--- src/rtl/mii_frame_rx_pkg.sv ---
// Shared types and constants for the MII receive frame delineator.
package mii_pkg;

    typedef enum logic [1:0] {
        ST_IDLE,
        ST_PREAMBLE,
        ST_DATA,
        ST_DROP
    } rx_state_t;

    localparam logic [7:0]  PREAMBLE_BYTE = 8'h55;
    localparam logic [7:0]  SFD_BYTE      = 8'hD5;
    localparam logic [31:0] CRC_POLY      = 32'hEDB88320;
    localparam logic [31:0] CRC_INIT      = 32'hFFFFFFFF;
    localparam logic [31:0] CRC_RESIDUE   = 32'hDEBB20E3;

    localparam int unsigned DELAY_DEPTH = 5;
    localparam logic [10:0] LEN_SAT     = 11'd2047;

endpackage

--- src/rtl/mii_frame_rx_if.sv ---
// Byte-in / payload-out bundle of the frame delineator; master is the delineator side.
interface mii_frame_rx_if;
    logic        in_rdy;
    logic [7:0]  in_data;
    logic        out_valid;
    logic [7:0]  out_data;
    logic        out_sof;
    logic        out_eof;
    logic        done;
    logic        ok;
    logic        crc_err;
    logic        len_err;
    logic [10:0] frame_len;

    modport master (
        input  in_rdy, in_data,
        output out_valid, out_data, out_sof, out_eof,
        output done, ok, crc_err, len_err, frame_len
    );

    modport slave (
        output in_rdy, in_data,
        input  out_valid, out_data, out_sof, out_eof,
        input  done, ok, crc_err, len_err, frame_len
    );
endinterface

--- src/rtl/mii_frame_rx_crc32_d8.sv ---
// Combinational CRC-32 (reflected 0xEDB88320) update by one byte, LSB first.
module crc32_d8
    import mii_pkg::*;
(
    input  logic [31:0] crc_in,
    input  logic [7:0]  data_in,
    output logic [31:0] crc_out
);

    logic [31:0] c;
    logic        fb;

    always_comb begin
        c  = crc_in;
        fb = 1'b0;
        for (int unsigned i = 0; i < 8; i++) begin
            fb = c[0] ^ data_in[i];
            c  = {1'b0, c[31:1]} ^ (CRC_POLY & {32{fb}});
        end
        crc_out = c;
    end

endmodule

--- src/rtl/mii_frame_rx.sv ---
// MII receive frame delineator: strips preamble/SFD, streams payload through a
// 5-byte delay line so the FCS is withheld, and reports CRC/length status.
module mii_frame_rx
    import mii_pkg::*;
#(
    parameter int unsigned GAP_CYCLES = 4,
    parameter int unsigned MIN_PRE    = 1,
    parameter int unsigned MIN_LEN    = 64,
    parameter int unsigned MAX_LEN    = 1518
) (
    input  logic           mii_clk,
    input  logic           reset,
    mii_frame_rx_if.master bus
);

    localparam logic [3:0]  GAP_LAST  = 4'(GAP_CYCLES - 1);
    localparam logic [3:0]  PRE_MIN   = 4'(MIN_PRE);
    localparam logic [2:0]  LINE_FULL = 3'(DELAY_DEPTH);
    localparam logic [10:0] LEN_MIN   = 11'(MIN_LEN);
    localparam logic [10:0] LEN_MAX   = (MAX_LEN > 2047) ? LEN_SAT : 11'(MAX_LEN);

    rx_state_t       state, state_next;
    logic [3:0]      gap_cnt;
    logic [3:0]      pre_cnt;
    logic [4:0][7:0] line;
    logic [2:0]      fill;
    logic            emitted;
    logic [31:0]     crc, crc_next;
    logic [10:0]     byte_cnt;

    logic gap_event;
    logic enter_data;
    logic data_byte;
    logic frame_end;
    logic is_pre, is_sfd;

    crc32_d8 u_crc (
        .crc_in  (crc),
        .data_in (bus.in_data),
        .crc_out (crc_next)
    );

    always_ff @(posedge mii_clk) begin
        if (reset) state <= ST_IDLE;
        else       state <= state_next;
    end

    always_comb begin
        is_pre     = (bus.in_data == PREAMBLE_BYTE);
        is_sfd     = (bus.in_data == SFD_BYTE);
        // in_rdy suppresses the gap event even on the cycle it would fire
        gap_event  = (state != ST_IDLE) && !bus.in_rdy && (gap_cnt == GAP_LAST);
        state_next = state;
        case (state)
            ST_IDLE: begin
                if (bus.in_rdy) begin
                    if (is_pre)      state_next = ST_PREAMBLE;
                    else if (is_sfd) state_next = (MIN_PRE == 0) ? ST_DATA : ST_DROP;
                    else             state_next = ST_DROP;
                end
            end
            ST_PREAMBLE: begin
                if (bus.in_rdy) begin
                    if (is_pre)      state_next = ST_PREAMBLE;
                    else if (is_sfd) state_next = (pre_cnt >= PRE_MIN) ? ST_DATA : ST_DROP;
                    else             state_next = ST_DROP;
                end else if (gap_event) begin
                    state_next = ST_IDLE;
                end
            end
            ST_DATA: if (gap_event) state_next = ST_IDLE;
            ST_DROP: if (gap_event) state_next = ST_IDLE;
            default: state_next = ST_IDLE;
        endcase
        enter_data = (state != ST_DATA) && (state_next == ST_DATA);
        data_byte  = (state == ST_DATA) && bus.in_rdy;
        frame_end  = (state == ST_DATA) && gap_event;
    end

    always_ff @(posedge mii_clk) begin
        if (reset) begin
            gap_cnt       <= '0;
            pre_cnt       <= '0;
            line          <= '0;
            fill          <= '0;
            emitted       <= 1'b0;
            crc           <= '0;
            byte_cnt      <= '0;
            bus.out_valid <= 1'b0;
            bus.out_data  <= '0;
            bus.out_sof   <= 1'b0;
            bus.out_eof   <= 1'b0;
            bus.done      <= 1'b0;
            bus.ok        <= 1'b0;
            bus.crc_err   <= 1'b0;
            bus.len_err   <= 1'b0;
            bus.frame_len <= '0;
        end else begin
            bus.out_valid <= 1'b0;
            bus.out_sof   <= 1'b0;
            bus.out_eof   <= 1'b0;
            bus.done      <= 1'b0;

            if (state == ST_IDLE || bus.in_rdy) gap_cnt <= '0;
            else if (gap_cnt != 4'hF)           gap_cnt <= gap_cnt + 4'd1;

            if (state == ST_IDLE && bus.in_rdy)
                pre_cnt <= 4'd1;
            else if (state == ST_PREAMBLE && bus.in_rdy && is_pre && pre_cnt != 4'hF)
                pre_cnt <= pre_cnt + 4'd1;

            if (enter_data) begin
                crc      <= CRC_INIT;
                byte_cnt <= '0;
                fill     <= '0;
                emitted  <= 1'b0;
            end

            if (data_byte) begin
                crc  <= crc_next;
                line <= {line[3:0], bus.in_data};
                if (byte_cnt != LEN_SAT) byte_cnt <= byte_cnt + 11'd1;
                if (fill != LINE_FULL)   fill     <= fill + 3'd1;
                if (fill == LINE_FULL) begin
                    bus.out_valid <= 1'b1;
                    bus.out_data  <= line[4];
                    bus.out_sof   <= !emitted;
                    emitted       <= 1'b1;
                end
            end

            if (frame_end) begin
                if (fill == LINE_FULL) begin
                    bus.out_valid <= 1'b1;
                    bus.out_data  <= line[4];
                    bus.out_sof   <= !emitted;
                    bus.out_eof   <= 1'b1;
                end
                bus.done      <= 1'b1;
                bus.frame_len <= byte_cnt;
                bus.crc_err   <= (crc != CRC_RESIDUE);
                bus.len_err   <= (byte_cnt < LEN_MIN) || (byte_cnt > LEN_MAX);
                bus.ok        <= (crc == CRC_RESIDUE) && (byte_cnt >= LEN_MIN) && (byte_cnt <= LEN_MAX);
            end
        end
    end

endmodule

--- src/flat_wrapper.sv ---
// flat-port wrapper written by rule: the top's interface ports become plain ports
module mii_frame_rx_flat import mii_pkg::*;
#(
    parameter int unsigned GAP_CYCLES = 4,
    parameter int unsigned MIN_PRE    = 1,
    parameter int unsigned MIN_LEN    = 64,
    parameter int unsigned MAX_LEN    = 1518
)
  (mii_clk, reset, bus_in_rdy, bus_in_data, bus_out_valid, bus_out_data, bus_out_sof, bus_out_eof, bus_done, bus_ok, bus_crc_err, bus_len_err, bus_frame_len);
  mii_frame_rx_if bus_i ();
  input  logic mii_clk;
  input  logic reset;
  input wire logic [$bits(bus_i.in_rdy)-1:0] bus_in_rdy;
  input wire logic [$bits(bus_i.in_data)-1:0] bus_in_data;
  output wire logic [$bits(bus_i.out_valid)-1:0] bus_out_valid;
  output wire logic [$bits(bus_i.out_data)-1:0] bus_out_data;
  output wire logic [$bits(bus_i.out_sof)-1:0] bus_out_sof;
  output wire logic [$bits(bus_i.out_eof)-1:0] bus_out_eof;
  output wire logic [$bits(bus_i.done)-1:0] bus_done;
  output wire logic [$bits(bus_i.ok)-1:0] bus_ok;
  output wire logic [$bits(bus_i.crc_err)-1:0] bus_crc_err;
  output wire logic [$bits(bus_i.len_err)-1:0] bus_len_err;
  output wire logic [$bits(bus_i.frame_len)-1:0] bus_frame_len;
  assign bus_i.in_rdy = bus_in_rdy;
  assign bus_i.in_data = bus_in_data;
  assign bus_out_valid = bus_i.out_valid;
  assign bus_out_data = bus_i.out_data;
  assign bus_out_sof = bus_i.out_sof;
  assign bus_out_eof = bus_i.out_eof;
  assign bus_done = bus_i.done;
  assign bus_ok = bus_i.ok;
  assign bus_crc_err = bus_i.crc_err;
  assign bus_len_err = bus_i.len_err;
  assign bus_frame_len = bus_i.frame_len;
  mii_frame_rx #(.GAP_CYCLES(GAP_CYCLES), .MIN_PRE(MIN_PRE), .MIN_LEN(MIN_LEN), .MAX_LEN(MAX_LEN)) u_core (.mii_clk(mii_clk), .reset(reset), .bus(bus_i));
endmodule
--- config.mk ---
export PLATFORM = ihp-sg13g2
export DESIGN_NAME = mii_frame_rx_flat
export DESIGN_NICKNAME = d
export VERILOG_FILES = /design/src/rtl/mii_frame_rx_pkg.sv /design/src/rtl/mii_frame_rx_if.sv /design/src/rtl/mii_frame_rx_crc32_d8.sv /design/src/rtl/mii_frame_rx.sv /design/src/flat_wrapper.sv
export SDC_FILE = /design/constraint.sdc
export NUM_CORES = 1
export LEC_CHECK = 0
export BUFFER_PORTS_ARGS = -buffer_cell sg13g2_buf_2
export CORE_ASPECT_RATIO = 0.7
export CORE_MARGIN = 17
export CORE_UTILIZATION = 39
export CTS_CLUSTER_DIAMETER = 80
export DETAILED_ROUTE_END_ITERATION = 10
export GPL_TIMING_DRIVEN = 0
export SLEW_MARGIN = 30
export SYNTH_ARGS = -nofsm -noshare
export SYNTH_HDL_FRONTEND = slang
export SYNTH_HIERARCHICAL = 1
export SYNTH_SLANG_ARGS = --single-unit
--- constraint.sdc ---
create_clock -name mii_clk -period 1.9 [get_ports mii_clk]
set_input_delay 0.285 -clock mii_clk [delete_from_list [all_inputs] [get_ports mii_clk]]
set_output_delay 0.285 -clock mii_clk [all_outputs]
set_load 0.1 [all_outputs]
--- ihp-sg13g2_excerpts/config.mk ---
# From ihp-sg13g2/config.mk (excerpt)
# The design's config.mk overrides what is set with ?=.
export DONT_USE_CELLS += \
sg13g2_lgcp_1 \
sg13g2_sighold \
sg13g2_slgcp_1 \
sg13g2_dfrbp_2
export MIN_ROUTING_LAYER    ?= Metal2
export MAX_ROUTING_LAYER    ?= Metal5
--- ihp-sg13g2_excerpts/tech.lef ---
# From ihp-sg13g2/lef/sg13g2_tech.lef (excerpt)
LAYER Metal1
  TYPE ROUTING ;
  DIRECTION HORIZONTAL ;
  PITCH 0.42 ;
  WIDTH 0.16 ;
END Metal1
LAYER Metal2
  TYPE ROUTING ;
  DIRECTION VERTICAL ;
  PITCH 0.48 ;
  WIDTH 0.20 ;
END Metal2
LAYER Metal3
  TYPE ROUTING ;
  DIRECTION HORIZONTAL ;
  PITCH 0.42 ;
  WIDTH 0.20 ;
END Metal3
LAYER Metal4
  TYPE ROUTING ;
  DIRECTION VERTICAL ;
  PITCH 0.48 ;
  WIDTH 0.20 ;
END Metal4
LAYER Metal5
  TYPE ROUTING ;
  DIRECTION HORIZONTAL ;
  PITCH 0.42 ;
  WIDTH 0.20 ;
END Metal5
# From ihp-sg13g2/lef/sg13g2_stdcell.lef (excerpt)
SITE CoreSite
  CLASS CORE ;
  SIZE 0.48 BY 3.78 ;
END CoreSite
--- ihp-sg13g2_excerpts/setRC.tcl ---
# From ihp-sg13g2/setRC.tcl (excerpt)
# Resistance in kohm and capacitance in pF, per um of wire. Final timing uses extracted values instead.
set_layer_rc -layer Metal2 -resistance 2.53519E-03 -capacitance 1.69121E-04
set_layer_rc -layer Metal3 -resistance 1.54329E-03 -capacitance 1.82832E-04
set_layer_rc -layer Metal4 -resistance 6.31424E-04 -capacitance 1.66454E-04
set_layer_rc -layer Metal5 -resistance 6.84051E-04 -capacitance 8.57431E-05
set_wire_rc -signal -resistance 2.07259E-03 -capacitance 1.73072E-04
set_wire_rc -clock -resistance 2.48603E-03 -capacitance 1.44812E-04
--- ihp-sg13g2_excerpts/cells.lib ---
/* An excerpt, not the whole library; the values are those that the flow read. Cells: for some kinds
   of gate, the type with the most instances after synthesis (run 1). Some cells of the worst setup
   path after layout (run 1) are included. Delay tables are given for some arcs of that path, cut to
   the rows and columns near its slews and loads. Where several tables fit an arc's edges, the
   slowest sets its delay; tables that set no delay on this path are left out. Further tables are
   examples, with their first few index points only. Everything else is left out. */
/* ihp-sg13g2/lib/sg13g2_stdcell_typ_1p20V_25C.lib */
library (sg13g2_stdcell_typ_1p20V_25C) {
  delay_model : table_lookup;
  capacitive_load_unit (1,pf);
  leakage_power_unit : "1pW";
  time_unit : "1ns";
  voltage_unit : "1V";
  nom_temperature : 25;
  nom_voltage : 1.2;
  operating_conditions (sg13g2_stdcell_typ_1p20V_25C) {
    process : 1;
    temperature : 25;
    voltage : 1.2;
  }
  power_lut_template (POWER_7x7ds1) {
    variable_1 : input_transition_time;
    variable_2 : total_output_net_capacitance;
  }
  lu_table_template (TIMING_DELAY_7x7ds1) {
    variable_1 : input_net_transition;
    variable_2 : total_output_net_capacitance;
  }
  power_lut_template (passive_POWER_7x1ds1) {
    variable_1 : input_transition_time;
  }
  cell (sg13g2_a21oi_1) {
    area : 9.072;
    cell_leakage_power : 114.477;
    pin (Y) {
      direction : "output";
      function : "!((A1*A2)+B1)";
      timing () {
        related_pin : "B1";
        timing_sense : negative_unate;
        timing_type : combinational;
        when : "(A1 * !A2)";
        cell_rise (TIMING_DELAY_7x7ds1) {
          index_1 ("0.0186, 0.0966");
          index_2 ("0.001, 0.0234, 0.039");
          values ( \
            "0.0442518, 0.177882, 0.26846", \
            "0.0714742, 0.213119, 0.303945" \
          );
        }
      }
      internal_power () {
        related_pin : "B1";
        rise_power (POWER_7x7ds1) {
          index_1 ("0.0186, 0.0966, 0.174");
          index_2 ("0.001, 0.0234, 0.039");
          values ( \
            "0.00220478, 0.00264468, 0.0026041", \
            "0.00214634, 0.00240001, 0.00244723", \
            "0.00229774, 0.00232475, 0.00238325" \
          );
        }
      }
    }
    pin (A1) {
      direction : "input";
      capacitance : 0.00301392;
      rise_capacitance : 0.00298592;
      fall_capacitance : 0.00304192;
    }
    pin (A2) {
      direction : "input";
      capacitance : 0.00304949;
      rise_capacitance : 0.00309582;
      fall_capacitance : 0.00300316;
    }
    pin (B1) {
      direction : "input";
      capacitance : 0.00287829;
      rise_capacitance : 0.0029488;
      fall_capacitance : 0.00280779;
    }
  }
  cell (sg13g2_dfrbpq_1) {
    area : 48.9888;
    cell_leakage_power : 510.516;
    pin (Q) {
      direction : "output";
      function : "IQ";
      timing () {
        related_pin : "CLK";
        timing_sense : non_unate;
        timing_type : rising_edge;
        cell_rise (TIMING_DELAY_7x7ds1) {
          index_1 ("0.0186, 0.0966");
          index_2 ("0.001, 0.0234, 0.039");
          values ( \
            "0.156312, 0.221556, 0.264872", \
            "0.193883, 0.259702, 0.303134" \
          );
        }
      }
    }
    pin (CLK) {
      direction : "input";
      capacitance : 0.00276968;
      rise_capacitance : 0.00296935;
      fall_capacitance : 0.00253673;
      internal_power () {
        rise_power (passive_POWER_7x1ds1) {
          index_1 ("0.0186, 0.0966");
          values ( \
            "0.0110468, 0.0106605" \
          );
        }
      }
    }
    pin (D) {
      direction : "input";
      capacitance : 0.00141962;
      rise_capacitance : 0.00140953;
      fall_capacitance : 0.00142972;
    }
    pin (RESET_B) {
      direction : "input";
      capacitance : 0.00508666;
      rise_capacitance : 0.00509659;
      fall_capacitance : 0.00507838;
    }
    ff (IQ,IQN) {
      clear : "RESET_B'";
      clocked_on : "CLK";
      next_state : "D";
    }
  }
  cell (sg13g2_nand2_1) {
    area : 7.2576;
    cell_leakage_power : 81.2456;
    pin (Y) {
      direction : "output";
      function : "!(A*B)";
    }
    pin (A) {
      direction : "input";
      capacitance : 0.00288593;
      rise_capacitance : 0.00292764;
      fall_capacitance : 0.00284422;
    }
    pin (B) {
      direction : "input";
      capacitance : 0.00297812;
      rise_capacitance : 0.00309603;
      fall_capacitance : 0.0028602;
    }
  }
  cell (sg13g2_nor2_1) {
    area : 7.2576;
    cell_leakage_power : 82.9235;
    pin (Y) {
      direction : "output";
      function : "!(A+B)";
    }
    pin (A) {
      direction : "input";
      capacitance : 0.00304068;
      rise_capacitance : 0.00301218;
      fall_capacitance : 0.00306918;
    }
    pin (B) {
      direction : "input";
      capacitance : 0.00291906;
      rise_capacitance : 0.00299277;
      fall_capacitance : 0.00284534;
    }
  }
  cell (sg13g2_o21ai_1) {
    area : 9.072;
    pin (Y) {
      direction : "output";
      function : "!((A1+A2)*B1)";
      timing () {
        related_pin : "A1";
        timing_sense : negative_unate;
        timing_type : combinational;
        cell_fall (TIMING_DELAY_7x7ds1) {
          index_1 ("0.0186, 0.0966");
          index_2 ("0.001, 0.0234");
          values ( \
            "0.0463427, 0.141384", \
            "0.0732122, 0.176555" \
          );
        }
      }
    }
    pin (A1) {
      direction : "input";
      capacitance : 0.00337155;
      rise_capacitance : 0.00346418;
      fall_capacitance : 0.00327892;
    }
    pin (A2) {
      direction : "input";
      capacitance : 0.0033406;
      rise_capacitance : 0.00352754;
      fall_capacitance : 0.00315366;
    }
    pin (B1) {
      direction : "input";
      capacitance : 0.00320963;
      rise_capacitance : 0.00329962;
      fall_capacitance : 0.00311964;
    }
  }
  cell (sg13g2_xnor2_1) {
    area : 14.5152;
    cell_leakage_power : 194.767;
    pin (Y) {
      direction : "output";
      function : "!(A^B)";
      timing () {
        related_pin : "A";
        timing_sense : non_unate;
        timing_type : combinational;
        cell_rise (TIMING_DELAY_7x7ds1) {
          index_1 ("0.0186, 0.0966");
          index_2 ("0.0234, 0.039, 0.0648");
          values ( \
            "0.186415, 0.276347, 0.425112", \
            "0.218583, 0.308879, 0.457737" \
          );
        }
      }
      timing () {
        related_pin : "B";
        timing_sense : non_unate;
        timing_type : combinational;
        cell_rise (TIMING_DELAY_7x7ds1) {
          index_1 ("0.0966, 0.174, 0.3294, 0.6408");
          index_2 ("0.001, 0.0234, 0.039, 0.0648");
          values ( \
            "0.0754391, 0.216223, 0.306536, 0.455278", \
            "0.0931871, 0.250497, 0.341779, 0.490536", \
            "0.117208, 0.310498, 0.410206, 0.56315", \
            "0.149833, 0.402467, 0.524303, 0.697577" \
          );
        }
      }
    }
    pin (A) {
      direction : "input";
      capacitance : 0.00562179;
      rise_capacitance : 0.00565498;
      fall_capacitance : 0.0055886;
    }
    pin (B) {
      direction : "input";
      capacitance : 0.00508831;
      rise_capacitance : 0.00510961;
      fall_capacitance : 0.00506701;
    }
  }
  cell (sg13g2_xor2_1) {
    area : 14.5152;
    pin (X) {
      direction : "output";
      function : "(A^B)";
      timing () {
        related_pin : "B";
        timing_sense : positive_unate;
        timing_type : combinational;
        when : "!A";
        cell_rise (TIMING_DELAY_7x7ds1) {
          index_1 ("0.0966, 0.174, 0.3294");
          index_2 ("0.001, 0.0234");
          values ( \
            "0.106176, 0.236836", \
            "0.127468, 0.258204", \
            "0.158904, 0.289961" \
          );
        }
      }
    }
    pin (A) {
      direction : "input";
      capacitance : 0.00574527;
      rise_capacitance : 0.00581365;
      fall_capacitance : 0.00567688;
    }
    pin (B) {
      direction : "input";
      capacitance : 0.00513561;
      rise_capacitance : 0.00521677;
      fall_capacitance : 0.00505445;
    }
  }
}
# Word-level counts from Yosys, hierarchy flattened
# Cells that the tools add are included.
[op_classes]
n_addsub = 4
magnitude_cmp = 5
n_eq_ne = 15
n_mux = 34
bitwise = 17
reduce_logical = 23
[ops]
columns = ["op", "n"]
rows = [
  ["$xor 31x32->32", 8],
  ["$mux 32", 2],
  ["$mux 11", 3],
  ["$eq 32x32->1 const B", 1],
  ["$mux 8", 4],
  ["$ne 32x32->1 const B", 1],
  ["$mux 1", 15],
  ["$mux 2", 6],
  ["$add 11x1->11 const B", 1],
  ["$ge 11x7->1 const B", 1],
  ["$gt 11x11->1 const B", 1],
  ["$le 11x11->1 const B", 1],
  ["$logic_and 1x1->1", 11],
  ["$lt 11x7->1 const B", 1],
  ["$ne 11x11->1 const B", 1],
  ["$mux 3", 3],
  ["$add 4x1->4 const B", 2],
  ["$eq 8x7->1 const B", 1],
  ["$eq 8x8->1 const B", 1],
  ["$ne 4x4->1 const B", 2],
  ["$reduce_or 2->1", 4],
  ["$xor 1x1->1", 8],
  ["$eq 2x2->1 const B", 3],
  ["$pmux 2 s3", 1],
  ["other kinds (12)", 16],
]
[totals]
register_bits = 123
in_bits = 11
out_inout_bits = 26
word_cells = 120

# Longest topological paths before layout
# Gate-level depths: netlist (run 1).
[logic_depth]
word_depth = 17
depth_mapped = 8
ltp_nobuf = 6

# Cells and area by module
# The synthesis (run 1) kept the hierarchy.
[by_module_without_submodules]
columns = ["module", "instances", "cells_per_inst", "area_each_um2", "seq_area_each_um2"]
rows = [
  ["mii_frame_rx", 1, 620, 10408.9, 6025.6],
  ["crc32_d8", 1, 73, 1043.3, 0.0],
]

# Worst setup path before layout (run 1)
# Ideal clock, no wire load.
[synth_path]
kind = "input-to-reg"
start = "in bus_in_data[7]"
end = "reg u_core.crc[27]"
setup_time_ps = 124
t_arrival_ps = 1337
required_time_ps = 1776
slack_ps = 440
stages = 6
path_buffers = 0
cell_sequence = "xnor2_1 xnor2_1 xnor2_1 xor2_1 o21ai_1 a21oi_1"
[synth_between]
word_cells_on_any_way = 14
cone_classes = "eq/ne (3); mux (7); bitwise (2); reduce/logical (2)"
[synth_rtl]
columns = ["element", "line_no", "rtl"]
rows = [
  ["start, declared", "flat_wrapper.sv:14", "input wire logic [$bits(bus_i.in_data)-1:0] bus_in_data;"],
  ["$xor 1x1->1", "mii_frame_rx_crc32_d8.sv:17", "fb = c[0] ^ data_in[i];"],
  ["$xor 31x32->32", "mii_frame_rx_crc32_d8.sv:18", "c = {1'b0, c[31:1]} ^ (CRC_POLY & {32{fb}});"],
  ["via u_core.crc_next[27]", "mii_frame_rx.sv:28", "logic [31:0] crc, crc_next;"],
  ["$mux 32", "mii_frame_rx.sv:119", "if (data_byte) begin"],
  ["end signal, assigned", "mii_frame_rx.sv:120", "crc <= crc_next;"],
  ["end, declared", "mii_frame_rx.sv:28", ""],
]
# The timed path passes the listed nets, and every way through them passes these cells.
# A chain may end at the register's enable or synchronous reset.

# Worst setup path in the final report (run 1)
[layout_path]
start = "reg u_core.crc[7]"
end = "reg u_core.crc[24]"
[layout_between]
elab_chain_cells = 10
[layout_lines]
columns = ["element", "line_no"]
rows = [
  ["$xor 31x32->32 (7 in series)", "mii_frame_rx_crc32_d8.sv:18"],
  ["$xor 1x1->1", "mii_frame_rx_crc32_d8.sv:17"],
  ["$xor 31x32->32", "mii_frame_rx_crc32_d8.sv:18"],
  ["via u_core.crc_next[24]", "mii_frame_rx.sv:28"],
  ["$mux 32", "mii_frame_rx.sv:119"],
]
# The timed path passes the listed nets, and every way through them passes these cells.

# The excerpt's cells in the synthesized netlist (run 1)
[synth_cells_by_type]
columns = ["cell", "n", "area_um2"]
rows = [
  ["dfrbpq_1", 123, 6025.6],
  ["nand2_1", 123, 892.7],
  ["a21oi_1", 109, 988.8],
  ["xnor2_1", 63, 914.5],
  ["nor2_1", 50, 362.9],
  ["o21ai_1", 43, 390.1],
  ["xor2_1", 9, 130.6],
  ["types not in the excerpt (26)", 173, 1747.0],
  ["all cells", 693, 11452.2],
]

# Slew, load and delay along the final worst setup path (run 1)
# Extracted parasitics: loads include the wires, and delays are computed at the effective capacitance, not at the whole load.
[layout_path_start]
kind = "reg-to-reg"
launch_clk_at_ns = 0.3605
[layout_arcs]
columns = ["cell", "pins", "edge_in_out", "input_wire_delay_ns", "in_slew_ns", "output_load_pF", "cell_delay_ns", "out_arrival_ns"]
rows = [
  ["dfrbpq_1", "CLK to Q", "rise to rise", 0.0000, 0.0266, 0.0161, 0.2040, 0.5645],
  ["xnor2_1", "A to Y", "rise to rise", 0.0001, 0.0734, 0.0284, 0.2380, 0.8026],
  ["xnor2_1", "B to Y", "rise to rise", 0.0004, 0.2558, 0.0534, 0.4616, 1.2647],
  ["xnor2_1", "B to Y", "rise to rise", 0.0007, 0.4674, 0.0190, 0.3080, 1.5733],
  ["xor2_1", "B to X", "rise to rise", 0.0001, 0.2589, 0.0057, 0.1720, 1.7455],
  ["o21ai_1", "A1 to Y", "rise to fall", 0.0001, 0.0875, 0.0040, 0.0838, 1.8294],
  ["a21oi_1", "B1 to Y", "fall to rise", 0.0000, 0.0560, 0.0037, 0.0741, 1.9035],
]
[layout_path_end]
t_arrival_ns = 1.9035
required_time_ns = 2.1316
slack_ns = 0.2281

==> results of run 1 <==
-- worst min-delay path: stages --
cell,delay [ns]
buf_2,0.07
nand2_1,0.04
a21oi_1,0.05
-- cell families (layout without fill, tap and decap cells) --
group / Yosys count / in the layout
other cells: 1 / 123
simple gates: 271 / 271
flops: 123 / 123
buf+inv: 62 / 195
xor+xnor: 72 / 72
compound gates: 164 / 164
-- layout make-up --
type                            count  area, um^2  share of cell area (%)
Inverter                           11        59.9                   0.413
Multi-Input combinational cell    507        4850                    33.4
Clock buffer                       49        1500                    10.4
Tie cell                          123         893                    6.15
Clock inverter                      5        27.2                   0.188
Sequential cell                   123        6030                    41.5
Buffer                             51         508                    3.50
Timing Repair Buffer               79         639                    4.40
-- per-stage QoR --
stage	util [%]	worst slack [ns]	hold slack [ns]	power, mW	cells
floorplan	-	0.440	0.227	4.10	815
global placement	44.3	-0.00450	0.244	4.23	850
detailed placement	45.2	-0.0176	0.246	4.25	889
CTS	50.6	0.135	0.110	7.77	943
global route	50.7	0.0354	0.108	7.99	948
finish	50.7	0.228	0.121	7.75	948
-- state kept, by name (all words and copies together) (netlist names) --
register / flops
u_core/line: 40
u_core/bus.out_sof: 1
u_core/bus.ok: 1
u_core/bus.out_data: 8
u_core/bus.frame_len: 11
u_core/bus.crc_err: 1
u_core/bus.done: 1
u_core/state: 2
u_core/bus.out_eof: 1
u_core/bus.out_valid: 1
u_core/pre_cnt: 4
u_core/byte_cnt: 11
u_core/emitted: 1
u_core/crc: 32
u_core/fill: 3
u_core/bus.len_err: 1
u_core/gap_cnt: 4
-- layer usage --
| metal | share of wire, % | wire length [um] |
|---|---|---|
| Metal3 | 50 | 10800 |
| Metal2 | 48 | 10300 |
| Metal5 | 0 | 0 |
| Metal4 | 2.0 | 420 |
-- worst max path at each step --
stage | end | slack (ns) | cells past startpoint
CTS | u_core/crc[4] | 0.13 | 6
global placement | u_core/crc[4] | -0.004 | 7
floorplan | u_core/crc[27] | 0.44 | 6
finish | u_core/crc[24] | 0.23 | 6
detailed placement | u_core/crc[4] | -0.02 | 7
global route | u_core/crc[27] | 0.04 | 6
-- layout by cell type (no fill, tap or decap), drive strengths merged --
cell	Yosys	final
a21oi	110	110
nand2	123	123
a221oi	2	2
or4	1	1
xnor2	63	63
or2	5	5
and2	12	12
nand3b	6	6
or3	1	1
xor2	9	9
tiehi	1	123
and4	4	4
a22oi	7	7
nor2	51	51
nor4	10	10
buf	51	179
nand3	11	11
dfrbpq	123	123
nand2b	20	20
and3	3	3
nor2b	3	3
inv	11	16
nand4	6	6
o21ai	43	43
nor3	15	15
a21o	2	2
-- power by group through the flow --
stage / logic [mW] / clock network (mW) / registers [mW]
after floorplan: 0.462 / 0 / 3.64
after global placement: 0.582 / 0 / 3.65
after detailed placement: 0.596 / 0 / 3.65
after CTS: 0.603 / 3.54 / 3.63
after global routing: 0.686 / 3.67 / 3.63
final: 0.617 / 3.51 / 3.63
==> flow_summary.ini, run 1 <==
[run_status]
status = complete, but fails checks
violations = fanout limit

[timing]
timing.slew.headroom_pct = 81.4
finalHoldViolCount = 0
worstMarginPinSlew_ns = 0.467
slew_viol_final = 0
post-route-period-util_pct = 88.0
fin_skew_ns = 0.00978
setup_tns_ns = 0
fanout_violations = 1
rsz0062_at_grt = false
finalCriticalPeriod_ns = 1.67
fmax_ghz = 0.598
setup_viol = 0

[logic_synthesis]
yosysSeqAreaShare_pct = 52.6
ys_types = 33
yosys.area_share.simple_pct = 19.9
synthTopCellsByCount = dfrbpq_1 (123), nand2_1 (123), a21oi_1 (109)
yosysTopAreaCell = dfrbpq_1
synthMuxAreaShare_pct = 0
synth-compound-area-share_pct = 13.3
synth-xor-area-share_pct = 9.13
synth.avg_cell_area_um2 = 16.5
syn_inst = 693
syn_area_um2 = 11500
synth_comb_area_leader = simple AND/OR/NAND/NOR gates
yosys-top-cells-area = dfrbpq_1 (53%), a21oi_1 (8.6%), xnor2_1 (8.0%)
synth_ff_type = dfrbpq_1
synth_seq_cells = 123
synth_top_area_share_pct = 52.6
yosys_warnings = 5

[hold_path]
holdPathEnd = u_core/line[4]
worstHoldStart = bus_in_data[4]
min_path_cells = 3
hold_path.class = in -> reg

[clock_tree]
post-cts-setup-buffers = 0
cts_hold_buf = 0
insertion_delay_ns = 0.37
cts_resized = 0
cts_tree = done
clock_sinks = 123
path_clk_slew_ns = 0.03
htree_levels = 5
root_buffer = buf_8
clk_path_buf_depth = 3
cts_made_buffers = 49

[place]
gp_congestion = 0.484
post_dp_cell_area_um2 = 12900
portBuffers = 35
dpl.hpwl_um = 16400

[finish]
fillers = 1673
diodes = 0
area_delta_synth_final_pct = 26.7
final_nets = 956
fin_area_um2 = 14500
layout-drive-gt1-share_pct = 12.4

[detailed_routing]
vias = 5192
antenna_left = 0
route.detailed.drc = 0
drt-total-wl_um = 21500
avgViaCountPerCell = 5.48
drt_iter0_drc = 222
first_pass_iters = 4
wire_per_inst_um = 22.7

[critical_path]
cp_num_buf_inv = 0
critical_path.startpoint = u_core/crc[7]
path_delay_family = XOR/XNOR gates
reg2reg_depth = 6
crit_fanout = 8
cp_common_cell = xnor2_1
reg2reg_to = u_core/crc[24]
cpPeakStageDelay_ns = 0.46
path_class = reg -> reg
r2r_setup_slack_ns = 0.23
reg2reg_from = u_core/crc[7]
critPathLaunchType = register
cp_data_arrival_time_ns = 1.90
crit_required_ns = 2.13
end_kind = register
slowest_stage = xnor2_1
path_cells = xnor2_1 -> xnor2_1 -> xnor2_1 -> xor2_1 -> o21ai_1 -> a21oi_1

[global_routing]
track_usage_pct = 6.94
use_metal2_pct = 15.2
grt_max_degree = 17
grt_remaining_overflow = 0
top_usage_layer = Metal2
grt_pass1_vias = 5428
grt_antenna_before_repair = 0
metal4_usage_pct = 0.0636
grt_pass1_wl_um = 34400
metal3_usage_pct = 12.7

[power]
p_comb_share_pct = 8.0
ir_worst_vdd_mv = 13.8
clkPwrFrac_pct = 45.3
p_int_mw = 6.34
switchingPower_mw = 1.41
leakagePower_nw = 954
seqPwrFrac_pct = 46.8
p_per_area_nw_per_um2 = 534
switching_share_pct = 18.2

[flow_run]
drv_cap = 0

[floorplanning]
coreArea_um2 = 28600
start_util_pct = 40.0
die_h_um = 177
fp.dieW_um = 239
rows = 37
taps = 0
ios = 37
die-area_um2 = 42400
Note: power is estimated with default switching activity, not from simulation.
==> run 2: changes to the inputs <==
--- a/config.mk
+++ b/config.mk
@@ -6,12 +6,15 @@
 export NUM_CORES = 1
 export LEC_CHECK = 0
 export BUFFER_PORTS_ARGS = -buffer_cell sg13g2_buf_2
-export CORE_ASPECT_RATIO = 0.7
+export CELL_PAD_IN_SITES_DETAIL_PLACEMENT = 0
+export CELL_PAD_IN_SITES_GLOBAL_PLACEMENT = 2
+export CORE_ASPECT_RATIO = 0.8
 export CORE_MARGIN = 17
 export CORE_UTILIZATION = 39
 export CTS_CLUSTER_DIAMETER = 80
 export DETAILED_ROUTE_END_ITERATION = 10
 export GPL_TIMING_DRIVEN = 0
+export PLACE_DENSITY_LB_ADDON = 0.1
 export SLEW_MARGIN = 30
 export SYNTH_ARGS = -nofsm -noshare
 export SYNTH_HDL_FRONTEND = slang
==> run 2 against run 1 <==
The run still ends with fanout limit unresolved. Critical endpoint is now u_core/crc[4]. Wire length is 5.9% higher. Sequential cell count stayed put. Clock power hardly changed. Sequential power hardly changed. Critical path type unchanged. Total power is 0.33% lower.
==> flow_summary.ini, run 2 (same netlist as run 1, synthesis figures left out) <==
[run_status]
status = complete, but fails checks
violations = fanout limit

[global_routing]
grt_pass1_vias = 5416
grt_antenna_before_repair = 0
track_usage_pct = 7.36
grt_pass1_wl_um = 36100
grt_remaining_overflow = 0
grt_max_degree = 17

[critical_path]
reg2reg_from = u_core/crc[3]
path_class = reg -> reg
slowest_stage = xnor2_1
path_cells = xnor2_1 -> xnor2_1 -> xnor2_1 -> xnor2_1 -> o21ai_1 -> a21oi_1
end_kind = register
reg2reg_to = u_core/crc[4]
critPathLaunchType = register
reg2reg_depth = 6
cpPeakStageDelay_ns = 0.47
crit_fanout = 6
cp_data_arrival_time_ns = 2.01
crit_required_ns = 2.14
r2r_setup_slack_ns = 0.13
cp_common_cell = xnor2_1

[clock_tree]
cts_resized = 0
htree_levels = 5
insertion_delay_ns = 0.37
cts_made_buffers = 49
clock_sinks = 123
clk_path_buf_depth = 3
path_clk_slew_ns = 0.02
root_buffer = buf_8
cts_hold_buf = 0
cts_tree = done
post-cts-setup-buffers = 0

[timing]
fmax_ghz = 0.565
timing.slew.headroom_pct = 79.9
fin_skew_ns = 0.00617
finalCriticalPeriod_ns = 1.77
slew_viol_final = 0
post-route-period-util_pct = 93.2
rsz0062_at_grt = false
finalHoldViolCount = 0
fin_ws_ns = 0.130
worstMarginPinSlew_ns = 0.504
setup_viol = 0
fanout_violations = 1

[floorplanning]
taps = 0
rows = 40
die_h_um = 187
start_util_pct = 39.6
die-area_um2 = 42200
ios = 37
fp.dieW_um = 226
coreArea_um2 = 28900

[detailed_routing]
drt_iter0_drc = 163
first_pass_iters = 4
wire_per_inst_um = 24.2
drt-total-wl_um = 22800
vias = 5147
antenna_left = 0
route.detailed.drc = 0
avgViaCountPerCell = 5.46

[place]
gp_congestion = 0.475
portBuffers = 35
dp_cells = 889
dpl.hpwl_um = 17600
pre_cts_ws_ns = -0.0269

[finish]
top_register = u_core/line
layout-drive-gt1-share_pct = 12.4
area_delta_synth_final_pct = 26.3
fin_cells = 943
reg_top3 = u_core/line: 40 flops, u_core/crc: 32 flops
diodes = 0
layout_common_cells = nand2_1 (123), dfrbpq_1 (123), tiehi (123)
final_nets = 951
fillers = 1711
largest_reg_flops = 40

[power]
power_mw = 7.73
ir_worst_vdd_mv = 17.0
p_per_area_nw_per_um2 = 534
leakagePower_nw = 974

[hold_path]
min_path_cells = 3
hold_path.class = in -> reg
holdPathEnd = u_core/line[1]
worstHoldStart = bus_in_data[1]

[flow_run]
drv_cap = 0
## run 2: worst max-delay path by stage
stage              startpoint              to  slack, ns  cells after the start
5_1_grt         u_core/crc[3]  u_core/crc[26]      0.009                      6
3_5_place_dp   bus_in_data[3]  u_core/crc[26]      -0.03                      7
6_report        u_core/crc[3]   u_core/crc[4]       0.13                      6
2_1_floorplan  bus_in_data[7]  u_core/crc[27]       0.44                      6
4_1_cts         u_core/crc[3]  u_core/crc[26]       0.12                      6
3_3_place_gp   bus_in_data[3]  u_core/crc[19]      -0.04                      7
## run 2: area by class of cell
class                      instances  area (um^2)  share of cell area [%]
sequential                       123         6030                    41.6
multi-input combinational        507         4850                    33.5
clock buffer                      49         1500                    10.4
tie                              123          893                    6.17
timing repair buffer              74          601                    4.15
buffer                            51          508                    3.51
inverter                          11         59.9                   0.414
clock inverter                     5         27.2                   0.188
## run 2: worst max-delay path: cells and delay by family (launching register included)
family,cells,cell delay [ns]
AOI/OAI and AO/OA,2,0.17
xor gates and xnor gates,4,1.27
DFF,1,0.20
## run 2: metal layers
layer	routed length, um	GRT usage (%)	share of wire, %	vias up
Metal5	0	0	0	-
Metal4	286	0	1.3	0
Metal3	10600	12.3	46	53
Metal2	12000	17.7	52	2296
Metal1	-	-	-	2798
## run 2: power breakdown
group	total (mW)	internal [mW]	switching (mW)
sequential	3.63	3.59	0.0344
combinational	0.607	0.250	0.357
clock	3.49	2.50	0.994
total	7.73	6.34	1.39
## run 2: per-stage QoR
stage	setup TNS [ns]	hold slack [ns]	util [%]	cell area (um^2)
CTS	0	0.0909	50.1	14500
global route	0	0.0925	50.1	14500
global placement	-0.0577	0.270	43.8	12700
floorplan	0	0.227	-	12300
finish	0	0.115	50.1	14500
detailed placement	-0.0632	0.269	44.8	12900
